===== src/rtl/capture_controller.sv =====
// capture_controller: fills sample memory from the sampler on 'S', streams it out through the UART on 'D', stops on 'A'.
module capture_controller #(
  parameter int ADDR_WIDTH = 16,
  parameter logic [7:0] CMD_CAPTURE = 8'h53,
  parameter logic [7:0] CMD_DUMP = 8'h44,
  parameter logic [7:0] CMD_ABORT = 8'h41
) (
  input  logic                  iClock,
  input  logic                  iReset,
  input  logic                  iRx_Done,
  input  logic [7:0]            iRx_Data,
  input  logic                  iSample_Valid,
  input  logic [7:0]            iSample_Data,
  output logic [ADDR_WIDTH-1:0] oMem_Addr,
  output logic [7:0]            oMem_Wdata,
  output logic                  oMem_We,
  input  logic [7:0]            iMem_Rdata,
  output logic                  oTx_Start,
  output logic [7:0]            oTx_Data,
  input  logic                  iTx_Done,
  output logic                  oBusy,
  output logic                  oCapture_Done,
  output logic                  oDump_Done
);
  typedef enum logic [2:0] {IDLE, CAPTURE, RD_ADDR, RD_LATCH, TX_START, TX_WAIT} state_t;
  state_t state;
  logic last, abort;
  assign last = &oMem_Addr;
  assign abort = iRx_Done && iRx_Data == CMD_ABORT && state != IDLE;
  assign oMem_Wdata = iSample_Data;
  // the abort-cycle sample is still written; only the next state is affected
  assign oMem_We = state == CAPTURE && iSample_Valid;
  assign oTx_Start = state == TX_START;
  assign oBusy = state != IDLE;
  always_ff @(posedge iClock) begin
    if (iReset) begin
      state <= IDLE;
      oMem_Addr <= '0;
      oTx_Data <= '0;
      oCapture_Done <= 1'b0;
      oDump_Done <= 1'b0;
    end else begin
      oCapture_Done <= 1'b0;
      oDump_Done <= 1'b0;
      if (abort) begin
        state <= IDLE;
        oMem_Addr <= '0;
      end else begin
        case (state)
          IDLE: begin
            if (iRx_Done && iRx_Data == CMD_CAPTURE) begin
              oMem_Addr <= '0;
              state <= CAPTURE;
            end else if (iRx_Done && iRx_Data == CMD_DUMP) begin
              oMem_Addr <= '0;
              state <= RD_ADDR;
            end
          end
          CAPTURE: begin
            if (iSample_Valid) begin
              oMem_Addr <= oMem_Addr + ADDR_WIDTH'(1);
              oCapture_Done <= last;
              state <= last ? IDLE : CAPTURE;
            end
          end
          RD_ADDR: state <= RD_LATCH;
          RD_LATCH: begin
            oTx_Data <= iMem_Rdata;
            state <= TX_START;
          end
          TX_START: state <= TX_WAIT;
          TX_WAIT: begin
            if (iTx_Done) begin
              oMem_Addr <= oMem_Addr + ADDR_WIDTH'(1);
              oDump_Done <= last;
              state <= last ? IDLE : RD_ADDR;
            end
          end
          default: state <= IDLE;
        endcase
      end
    end
  end
endmodule


===== config.mk =====
export PLATFORM = ihp-sg13g2
export DESIGN_NAME = capture_controller
export DESIGN_NICKNAME = d
export VERILOG_FILES = /design/src/rtl/capture_controller.sv
export SDC_FILE = /design/constraint.sdc
export NUM_CORES = 1
export LEC_CHECK = 0
export ABC_AREA = 1
export BUFFER_PORTS_ARGS = -buffer_cell sg13g2_buf_1
export CORE_MARGIN = 35
export CORE_UTILIZATION = 30
export CTS_CLUSTER_SIZE = 7
export DETAILED_ROUTE_END_ITERATION = 12
export PLACE_DENSITY = 0.48
export SETUP_SLACK_MARGIN = 0.3
export SKIP_CTS_REPAIR_TIMING = 1
export SLEW_MARGIN = 0
export SYNTH_ARGS = -nofsm -noshare
export SYNTH_HDL_FRONTEND = slang
export SYNTH_SLANG_ARGS = --single-unit

===== constraint.sdc =====
create_clock -name iClock -period 3.1 [get_ports iClock]
set_clock_uncertainty 0.05 [all_clocks]
set_input_delay 0.155 -clock iClock [delete_from_list [all_inputs] [get_ports iClock]]
set_output_delay 0.155 -clock iClock [all_outputs]
set_load 0.01 [all_outputs]

==> results of run 1 <==
## logic make-up (layout without fill, tap and decap cells)
family	after synthesis	after routing	synth area share [%]
other	1	29	0.248
buffers and inverters	47	102	9.98
AO/OA/AOI/OAI	42	42	13.5
flip-flops	29	29	48.5
AND/OR/NAND/NOR	89	89	27.8
## power groups by stage
stage	Clock (W)	Combinational, W	Sequential (W)
6_report	0.000204	0.0000224	0.000506
5_1_grt	0.000230	0.0000259	0.000505
4_1_cts	0.000214	0.0000224	0.000505
3_5_place_dp	0	0.0000222	0.000511
3_3_place_gp	0	0.0000220	0.000511
2_1_floorplan	0	0.0000165	0.000511
## tightest hold or removal path: cells and delay by family
| family | cells | cell delay, ns |
|---|---|---|
| and+or+nand+nor | 1 | 0.04 |
| buffers and inverters | 2 | 0.10 |
## per-stage QoR
stage,area (um2),utilization (%),instances
after floorplan,3130,-,236
after global placement,3440,37.0,279
after detailed placement,3440,37.0,279
after CTS,3580,38.5,291
after global routing,3580,38.5,291
final,3580,38.5,291
## per-layer routing
layer / wire length, um / vias up
Metal3: 3470 / 16
Metal5: 0 / -
Metal4: 47 / 0
Metal2: 3230 / 648
Metal1: - / 827
## cells in the final DEF, fill, tap and decap left out, types with 2 or more instances in the layout
cell	Yosys	layout
buf_1	9	53
inv_1	31	34
dfrbpq_1	29	29
tiehi	1	29
a21oi_1	24	24
nand2_1	22	22
nor2_1	16	16
o21ai_1	15	15
nor3_1	14	14
nor2_2	10	10
buf_4	1	9
inv_2	6	6
nand3_1	6	6
nand2_2	5	5
nor4_1	4	4
nand2b_2	2	2
a21oi_2	2	2
nor3_2	2	2
nand4_1	2	2
## synthesized netlist by cell type (4+ instances only)
cell type / n
nor2_1: 16
inv_1: 31
nor4_1: 4
nor2_2: 10
nand2_2: 5
nor3_1: 14
dfrbpq_1: 29
inv_2: 6
nand2_1: 22
buf_1: 9
o21ai_1: 15
a21oi_1: 24
nand3_1: 6
## flip-flops by register name, summed over array words and instances (netlist names)
| register | flops |
|---|---|
| state | 3 |
| oMem_Addr | 16 |
| oDump_Done | 1 |
| oCapture_Done | 1 |
| oTx_Data | 8 |
## final cells by class
class	instances	area, um2
multi-input combinational	131	1210
sequential	29	1420
fill	637	5720
inverter	37	212
clock buffer	9	131
timing repair buffer	53	385
clock inverter	3	16.3
tie	29	210
## worst max-delay path by stage
stage | startpoint | to | cells past startpoint
after global routing | state[0] | oMem_Addr[8] | 10
after global placement | iRx_Data[3] | oMem_Addr[8] | 10
after detailed placement | iRx_Data[3] | oMem_Addr[8] | 10
after floorplan | oMem_Addr[0] | oMem_Addr[14] | 9
final | state[0] | oMem_Addr[10] | 12
after CTS | state[0] | oMem_Addr[8] | 10
==> flow_summary.yaml, run 1 <==
run_status:
  outcome: "finished, final reports clean"
routing:
  route.vias.total: 1491
  ant_nets: 0
  wirelength_mm: 6.74
  first_iter_violations: 40
  vias_per_cell: 5.12
  drc: 0
  detail_route.first_pass.iterations: 4
  wl_per_cell_um: 23.2
floorplanning:
  rows: 25
  core-area_um2: 9300
  pin_count: 66
  start_util_pct: 31.5
  die_w_um: 169
  die_h_um: 169
  tap_cells: 0
  dieArea_um2: 28500
global_routing:
  grt_max_degree: 9
  grt_use_metal4_pct: 0.0616
  grtUsagemetal2_pct: 7.30
  grt.total_usage_pct: 3.30
  grt_pass1_wl_mm: 10.1
  busiest_layer: "Metal2"
  use_metal3_pct: 5.96
  grt_pass1_vias: 1544
  grt_overflow: 0
  antenna_found_initial: 0
clock_network:
  cts_tree: "done"
  cts.sinks: 29
  htree_levels: 3
  numCtsBuffers: 9
  clockBufferDepth: 2
  root_buffer: "buf_4"
  clock_latency_ns: 0.23
  clkTransAtPathRegs_ns: 0.04
critical_path:
  reg2reg_from: "state[0]"
  startpoint_type: "register"
  cp_cell_sequence: "inv_2 -> nor2_2 -> nand2_1 -> nor2_2 -> a21oi_2 -> nand3_1 -> buf_1 -> inv_2 -> nand2_2 -> inv_2 -> a21oi_1 -> nor3_1"
  r2r_slack_ns: 1.52
  max_stage_delay_ns: 0.28
  cp-end-kind: "register"
  path_buf_inv: 4
  crit_top_cell: "inv_2"
  arrival_ns: 1.62
  path_class: "register to register"
  slowest_stage: "nand3_1"
  critical_path.top_delay_family: "simple AND/OR/NAND/NOR gates"
  crit_fanout: 7
  worstPathRequired_ns: 3.14
  worst_r2r_endpoint: "oMem_Addr[10]"
  ff2ff_path_depth: 12
sta:
  hold_viol: 0
  final.period_utilization_pct: 50.9
  rsz0062_at_grt: "no"
  max_slew.worst_pin.slew_ns: 0.301
  drv_fanout: 0
  fmax_mhz: 634
  setup_viol: 0
  timing.final.max_slew_violations: 0
  layout_min_cycle_time_ns: 1.58
  maxSlewHeadroom_pct: 88.0
  finalSetupTns_ns: 0
  fin_ws_ns: 1.52
  worst_hold_slack_ns: 0.0699
synthesis:
  seq_area_frac_synth_pct: 48.5
  yosysUniqueCellTypes: 26
  yosysWarnings: 1
  ys.flop_type: "dfrbpq_1"
  yosys-top-cells-area: "dfrbpq_1 49%, a21oi_1 7.4%, inv_1 5.8%"
  netlist_instances: 208
  ys_ff_latch: 29
  synth_top_area_share_pct: 48.5
  syn_area_um2: 2930
  yosys.area.top_type: "dfrbpq_1"
  syn_avg_cell_area_um2: 14.1
worst_hold_path:
  hp-start: "iTx_Done"
  hp-class: "input pin to register"
  min_path_cells: 3
  holdPathEnd: "oDump_Done"
final_layout:
  antennaDiodeCount: 0
  final_net_count: 319
  area_delta_synth_final_pct: 22.4
  drive_gt1_share_pct: 12.7
power:
  p_sw_w: 0.000109
  combPwrFrac_pct: 3.1
  power_per_cell_area_nw_per_um2: 204
  p_total_w: 0.000732
  p_int_w: 0.000622
  seq_power_share_pct: 69.1
  switching_share_pct: 15.0
  clock_power_share_pct: 27.9
  leakage_nw: 359
  peakVddDrop_mv: 2.14
run:
  drv_cap: 0
place:
  post-place-ws_ns: 1.49
  port_buffers: 49
  dpl.hpwl_mm: 5.62
  gp_congestion: 0.525
Note: power is estimated with default switching activity, not from simulation.
==> run 2, diff against run 1 <==
==> constraint.sdc (replaced) <==
create_clock -name iClock -period 1.55 [get_ports iClock]
set_clock_uncertainty 0.05 [all_clocks]
set_input_delay 0.0775 -clock iClock [delete_from_list [all_inputs] [get_ports iClock]]
set_output_delay 0.0775 -clock iClock [all_outputs]
set_load 0.01 [all_outputs]
==> run 2 against run 1 <==
Effect of this change:
- design area up 9.4%
- combinational power grew 140%
- core utilization rose by 3.6 points
- global-route usage about the same
- via count rose by 3.7%
- sequential share of layout area fell by 3.2 points
- first-iteration DRC count did not move
- non-clock buffer count grew 26
- die area is the same
- sequential power grew 100%
- critical path type unchanged
==> flow_summary.yaml, run 2 (synthesis results as in run 1) <==
run_status:
  outcome: "finished, final reports clean"
final_layout:
  fin_util_pct: 42.1
  drive_gt1_share_pct: 20.2
  final_cell_mix: "69 x buf_1, 32 x inv_1, 29 x tiehi"
  largest_registers: "oMem_Addr x16, oTx_Data x8, state x3"
  largest_reg_flops: 16
  antennaDiodeCount: 0
  layout_commonest_cell: "buf_1"
  final_cell_area_um2: 3920
  regMostFlops: "oMem_Addr"
  area_delta_synth_final_pct: 33.8
  final_net_count: 345
place:
  placed_cell_area_um2: 3470
  post-place-ws_ns: 0.139
  gp_congestion: 0.517
  dpl.hpwl_mm: 5.68
  port_buffers: 49
critical_path:
  cp-end-kind: "register"
  crit_fanout: 5
  worst_r2r_endpoint: "oMem_Addr[12]"
  startpoint: "state[0]"
  r2r_slack_ns: 0.25
  critical_path.top_delay_family: "simple AND/OR/NAND/NOR gates"
  worstPathRequired_ns: 1.61
  cp_cell_sequence: "nor2_2 -> nand2_2 -> buf_1 -> nand2_1 -> nand3_1 -> buf_4 -> nor3_2 -> buf_2 -> nand3_1 -> nand2_1 -> nor2_1"
  arrival_ns: 1.36
  path_class: "register to register"
  cp.depth: 11
  max_stage_delay_ns: 0.20
  slowest_stage: "dfrbpq_2"
  reg2reg_from: "state[0]"
  path_buf_inv: 3
  crit_end: "oMem_Addr[12]"
  startpoint_type: "register"
  ff2ff_path_depth: 11
power:
  leakage_nw: 350
  peakVddDrop_mv: 2.11
  power_per_cell_area_nw_per_um2: 375
clock_network:
  htree_levels: 3
  root_buffer: "buf_4"
  cts_tree: "done"
  clock_latency_ns: 0.22
  numCtsBuffers: 9
  clkTransAtPathRegs_ns: 0.04
  clockBufferDepth: 2
  cts.sinks: 29
routing:
  wirelength_mm: 7.20
  metal2Wirelength_mm: 3.69
  wl_per_cell_um: 22.7
  first_iter_violations: 40
  wl_metal3_mm: 3.42
  ant_nets: 0
  drc: 0
  detail_route.first_pass.iterations: 4
  wl_metal4_um: 80
  vias_per_cell: 4.88
  route.vias.total: 1546
global_routing:
  busiest_layer: "Metal2"
  grt.total_usage_pct: 3.32
  grtUsagemetal2_pct: 7.50
  grt_pass1_wl_mm: 10.2
  grt_pass1_vias: 1574
  antenna_found_initial: 0
  grt_overflow: 0
  grt_use_metal4_pct: 0.0616
  grt_max_degree: 9
  use_metal3_pct: 5.86
sta:
  hold_viol: 0
  rsz0062_at_grt: "yes"
  drv_fanout: 0
  worst_hold_slack_ns: 0.00868
  fmax_mhz: 769
  maxSlewHeadroom_pct: 92.2
  layout_min_cycle_time_ns: 1.30
  setup_viol: 0
  fin_ws_ns: 0.249
  final.period_utilization_pct: 83.9
  timing.final.max_slew_violations: 0
  finalSetupTns_ns: 0
  max_slew.worst_pin.slew_ns: 0.196
floorplanning:
  tap_cells: 0
  die_h_um: 169
  dieArea_um2: 28500
  die_w_um: 169
  rows: 25
  pin_count: 66
  start_util_pct: 31.5
  core-area_um2: 9300
worst_hold_path:
  hp-class: "input pin to register"
run:
  drv_cap: 0
==> run 2: cell type report <==
class                   count  area (um2)
flip-flops and latches     29        1430
repair buffers             79         626
clock buffers               9         131
tie cells                  29         210
fillers                   594        5380
inverters                  37         223
multi-input cells         131        1280
clock inverters             3        16.3
==> run 2: metal layers <==
| layer | part of all wire (%) | vias up |
|---|---|---|
| Metal5 | 0.069 | - |
| Metal4 | 1.1 | 2 |
| Metal3 | 48 | 16 |
| Metal2 | 51 | 652 |
| Metal1 | - | 876 |
==> run 2: metrics by stage <==
stage,total power (W),instances
after global placement,0.00107,283
after detailed placement,0.00107,283
after global routing,0.00153,317
after CTS,0.00148,295
after floorplan,0.00106,236
final,0.00147,317
==> run 2: how the worst min path moves through the flow <==
stage | from | endpoint | cells after the start | slack [ns]
floorplan | iTx_Done | oDump_Done | 2 | 0.12
detailed placement | iSample_Data[2] | oMem_Wdata[2] | 0 | 0.11
global placement | iSample_Data[2] | oMem_Wdata[2] | 0 | 0.11
CTS | iTx_Done | oDump_Done | 3 | -0.02
finish | iSample_Valid | oCapture_Done | 3 | 0.009
global route | iSample_Valid | oCapture_Done | 3 | 0.003
==> run 2: power by group <==
part	total, W	switching, W	internal [W]
clock	0.000404	0.000186	0.000217
sequential	0.00101	0.0000000688	0.00101
combinational	0.0000529	0.0000316	0.0000212
total	0.00147	0.000218	0.00125
==> run 2: worst register-to-register path: cells and delay by family (launching register included) <==
| kind | cells | stage delay, ns |
|---|---|---|
| DFF | 1 | 0.20 |
| and+or+nand+nor | 8 | 0.62 |
| buffers and inverters | 3 | 0.34 |
==> run 3, diff against run 2 <==
==> constraint.sdc (replaced) <==
create_clock -name iClock -period 1.4 [get_ports iClock]
set_clock_uncertainty 0.05 [all_clocks]
set_input_delay 0.07 -clock iClock [delete_from_list [all_inputs] [get_ports iClock]]
set_output_delay 0.07 -clock iClock [all_outputs]
set_load 0.01 [all_outputs]
==> run 3 against run 2 <==
Effect of this change:
- largest power group unchanged
- power up 14%
- global-route usage about the same
- design area grew 7.8%
- sequential share of layout area fell by 2.4 points
- worst hold slack lost 0.0014 ns
- via count rose by 5.4%
- clock power is 22% higher
- sequential power is 11% higher
- clock-buffer cell count rose by 4
- sequential cell count is the same
- core utilization is 3.3 points higher
==> flow_summary.yaml, run 3 (synthesis results as in run 1) <==
sta:
  drv_fanout: 0
  timing.final.max_slew_violations: 0
  rsz0062_at_grt: "yes"
  setup_viol: 0
  max_slew.worst_pin.slew_ns: 0.184
  fmax_mhz: 797
  final.period_utilization_pct: 89.6
  maxSlewHeadroom_pct: 92.7
  hold_viol: 0
  layout_min_cycle_time_ns: 1.25
  finalSetupTns_ns: 0
routing:
  route.vias.total: 1630
  drc: 0
  wl_metal3_mm: 3.13
  wl_per_cell_um: 21.2
  first_iter_violations: 54
  ant_nets: 0
  detail_route.first_pass.iterations: 4
  metal2Wirelength_mm: 3.87
  wirelength_mm: 7.11
  wl_metal4_um: 113
  vias_per_cell: 4.87
final_layout:
  final_cell_area_um2: 4220
  final_cell_mix: "82 x buf_1, 29 x inv_1, 29 x tiehi"
  largest_registers: "oMem_Addr x16, oTx_Data x8, state x3"
  regMostFlops: "oMem_Addr"
  drive_gt1_share_pct: 25.4
  layout_commonest_cell: "buf_1"
  final_net_count: 359
  n_fill_cell: 598
  largest_reg_flops: 16
  antennaDiodeCount: 0
  area_delta_synth_final_pct: 44.2
global_routing:
  antenna_found_initial: 0
  grt_max_degree: 9
  grt_pass1_vias: 1568
  grt_overflow: 0
  grt.total_usage_pct: 3.29
  grt_pass1_wl_mm: 10.2
critical_path:
  critical_path.top_delay_family: "simple AND/OR/NAND/NOR gates"
  path_class: "register to register"
  r2r_slack_ns: 0.15
  cp-end-kind: "register"
  path_buf_inv: 3
  crit_fanout: 4
  worstPathRequired_ns: 1.46
  slowest_stage: "dfrbpq_2"
  cp_cell_sequence: "inv_2 -> nor2_2 -> nand2_2 -> nor2_2 -> a21oi_2 -> nand3_1 -> buf_4 -> nor3_2 -> buf_2 -> nand3_1 -> nand2_1 -> nor2_1"
  arrival_ns: 1.32
  max_stage_delay_ns: 0.20
  startpoint_type: "register"
floorplanning:
  core-area_um2: 9300
  dieArea_um2: 28500
  tap_cells: 0
  pin_count: 66
  die_w_um: 169
  start_util_pct: 31.5
  die_h_um: 169
  rows: 25
power:
  leakage_nw: 331
  p_int_w: 0.00142
  switching_share_pct: 15.2
  p_sw_w: 0.000256
  clock_power_share_pct: 29.3
  seq_power_share_pct: 66.7
  combPwrFrac_pct: 4.1
  power_per_cell_area_nw_per_um2: 398
  peakVddDrop_mv: 2.37
place:
  gp_congestion: 0.483
  placed_cell_area_um2: 3510
  dpl.hpwl_mm: 5.67
  port_buffers: 49
run:
  drv_cap: 0
clock_network:
  numCtsBuffers: 9
  htree_levels: 3
  cts_tree: "done"
  clock_latency_ns: 0.22
  clkTransAtPathRegs_ns: 0.04
  clockBufferDepth: 2
  root_buffer: "buf_4"
  cts.sinks: 29
worst_hold_path:
  hp-class: "input pin to register"
run_status:
  outcome: "finished, final reports clean"
-- run 3: tightest hold or removal path, stage by stage --
cell	delay, ns
buf_1	0.05
inv_1	0.07
nor4_2	0.06
-- run 3: area by class of cell --
class	count	area (um2)	share of cell area [%]
tie	29	210	4.98
clock buffer	13	160	3.78
sequential	29	1440	34.0
clock inverter	3	16.3	0.387
timing repair buffer	93	816	19.3
multi-input combinational	131	1350	32.0
inverter	37	232	5.50
-- run 3: stage by stage --
stage | instances | hold WS [ns] | total power (W) | util [%] | setup WS (ns)
6_report | 335 | 0.00729 | 0.00168 | 45.4 | 0.146
5_1_grt | 335 | 0.00285 | 0.00175 | 45.4 | 0.0601
4_1_cts | 304 | -0.0387 | 0.00169 | 39.7 | 0.0433
3_5_place_dp | 288 | 0.0900 | 0.00118 | 37.8 | 0.0578
3_3_place_gp | 288 | 0.0900 | 0.00118 | 37.8 | 0.0548
2_1_floorplan | 236 | 0.110 | 0.00117 | - | 0.302
-- run 3: per-layer routing --
metal | GRT usage (%) | vias up | share of wire (%)
Metal1 | - | 915 | -
Metal2 | 7.98 | 694 | 54
Metal3 | 5.39 | 21 | 44
Metal4 | 0.0462 | 0 | 1.6
Metal5 | 0 | - | 0
-- run 3: final timing paths --
check                start            end  cells past startpoint
max reg2reg       state[0]  oMem_Addr[12]                     12
min reg2reg    oTx_Data[3]    oTx_Data[3]                      2
min          iSample_Valid  oCapture_Done                      3
max               state[0]  oMem_Addr[12]                     12
-- run 3: power by group through the flow --
stage               logic [W]  registers [W]  clock network [W]
floorplan           0.0000365        0.00113                  0
global placement    0.0000507        0.00113                  0
detailed placement  0.0000507        0.00113                  0
CTS                 0.0000511        0.00112           0.000517
global route        0.0000758        0.00112           0.000560
finish              0.0000683        0.00112           0.000492
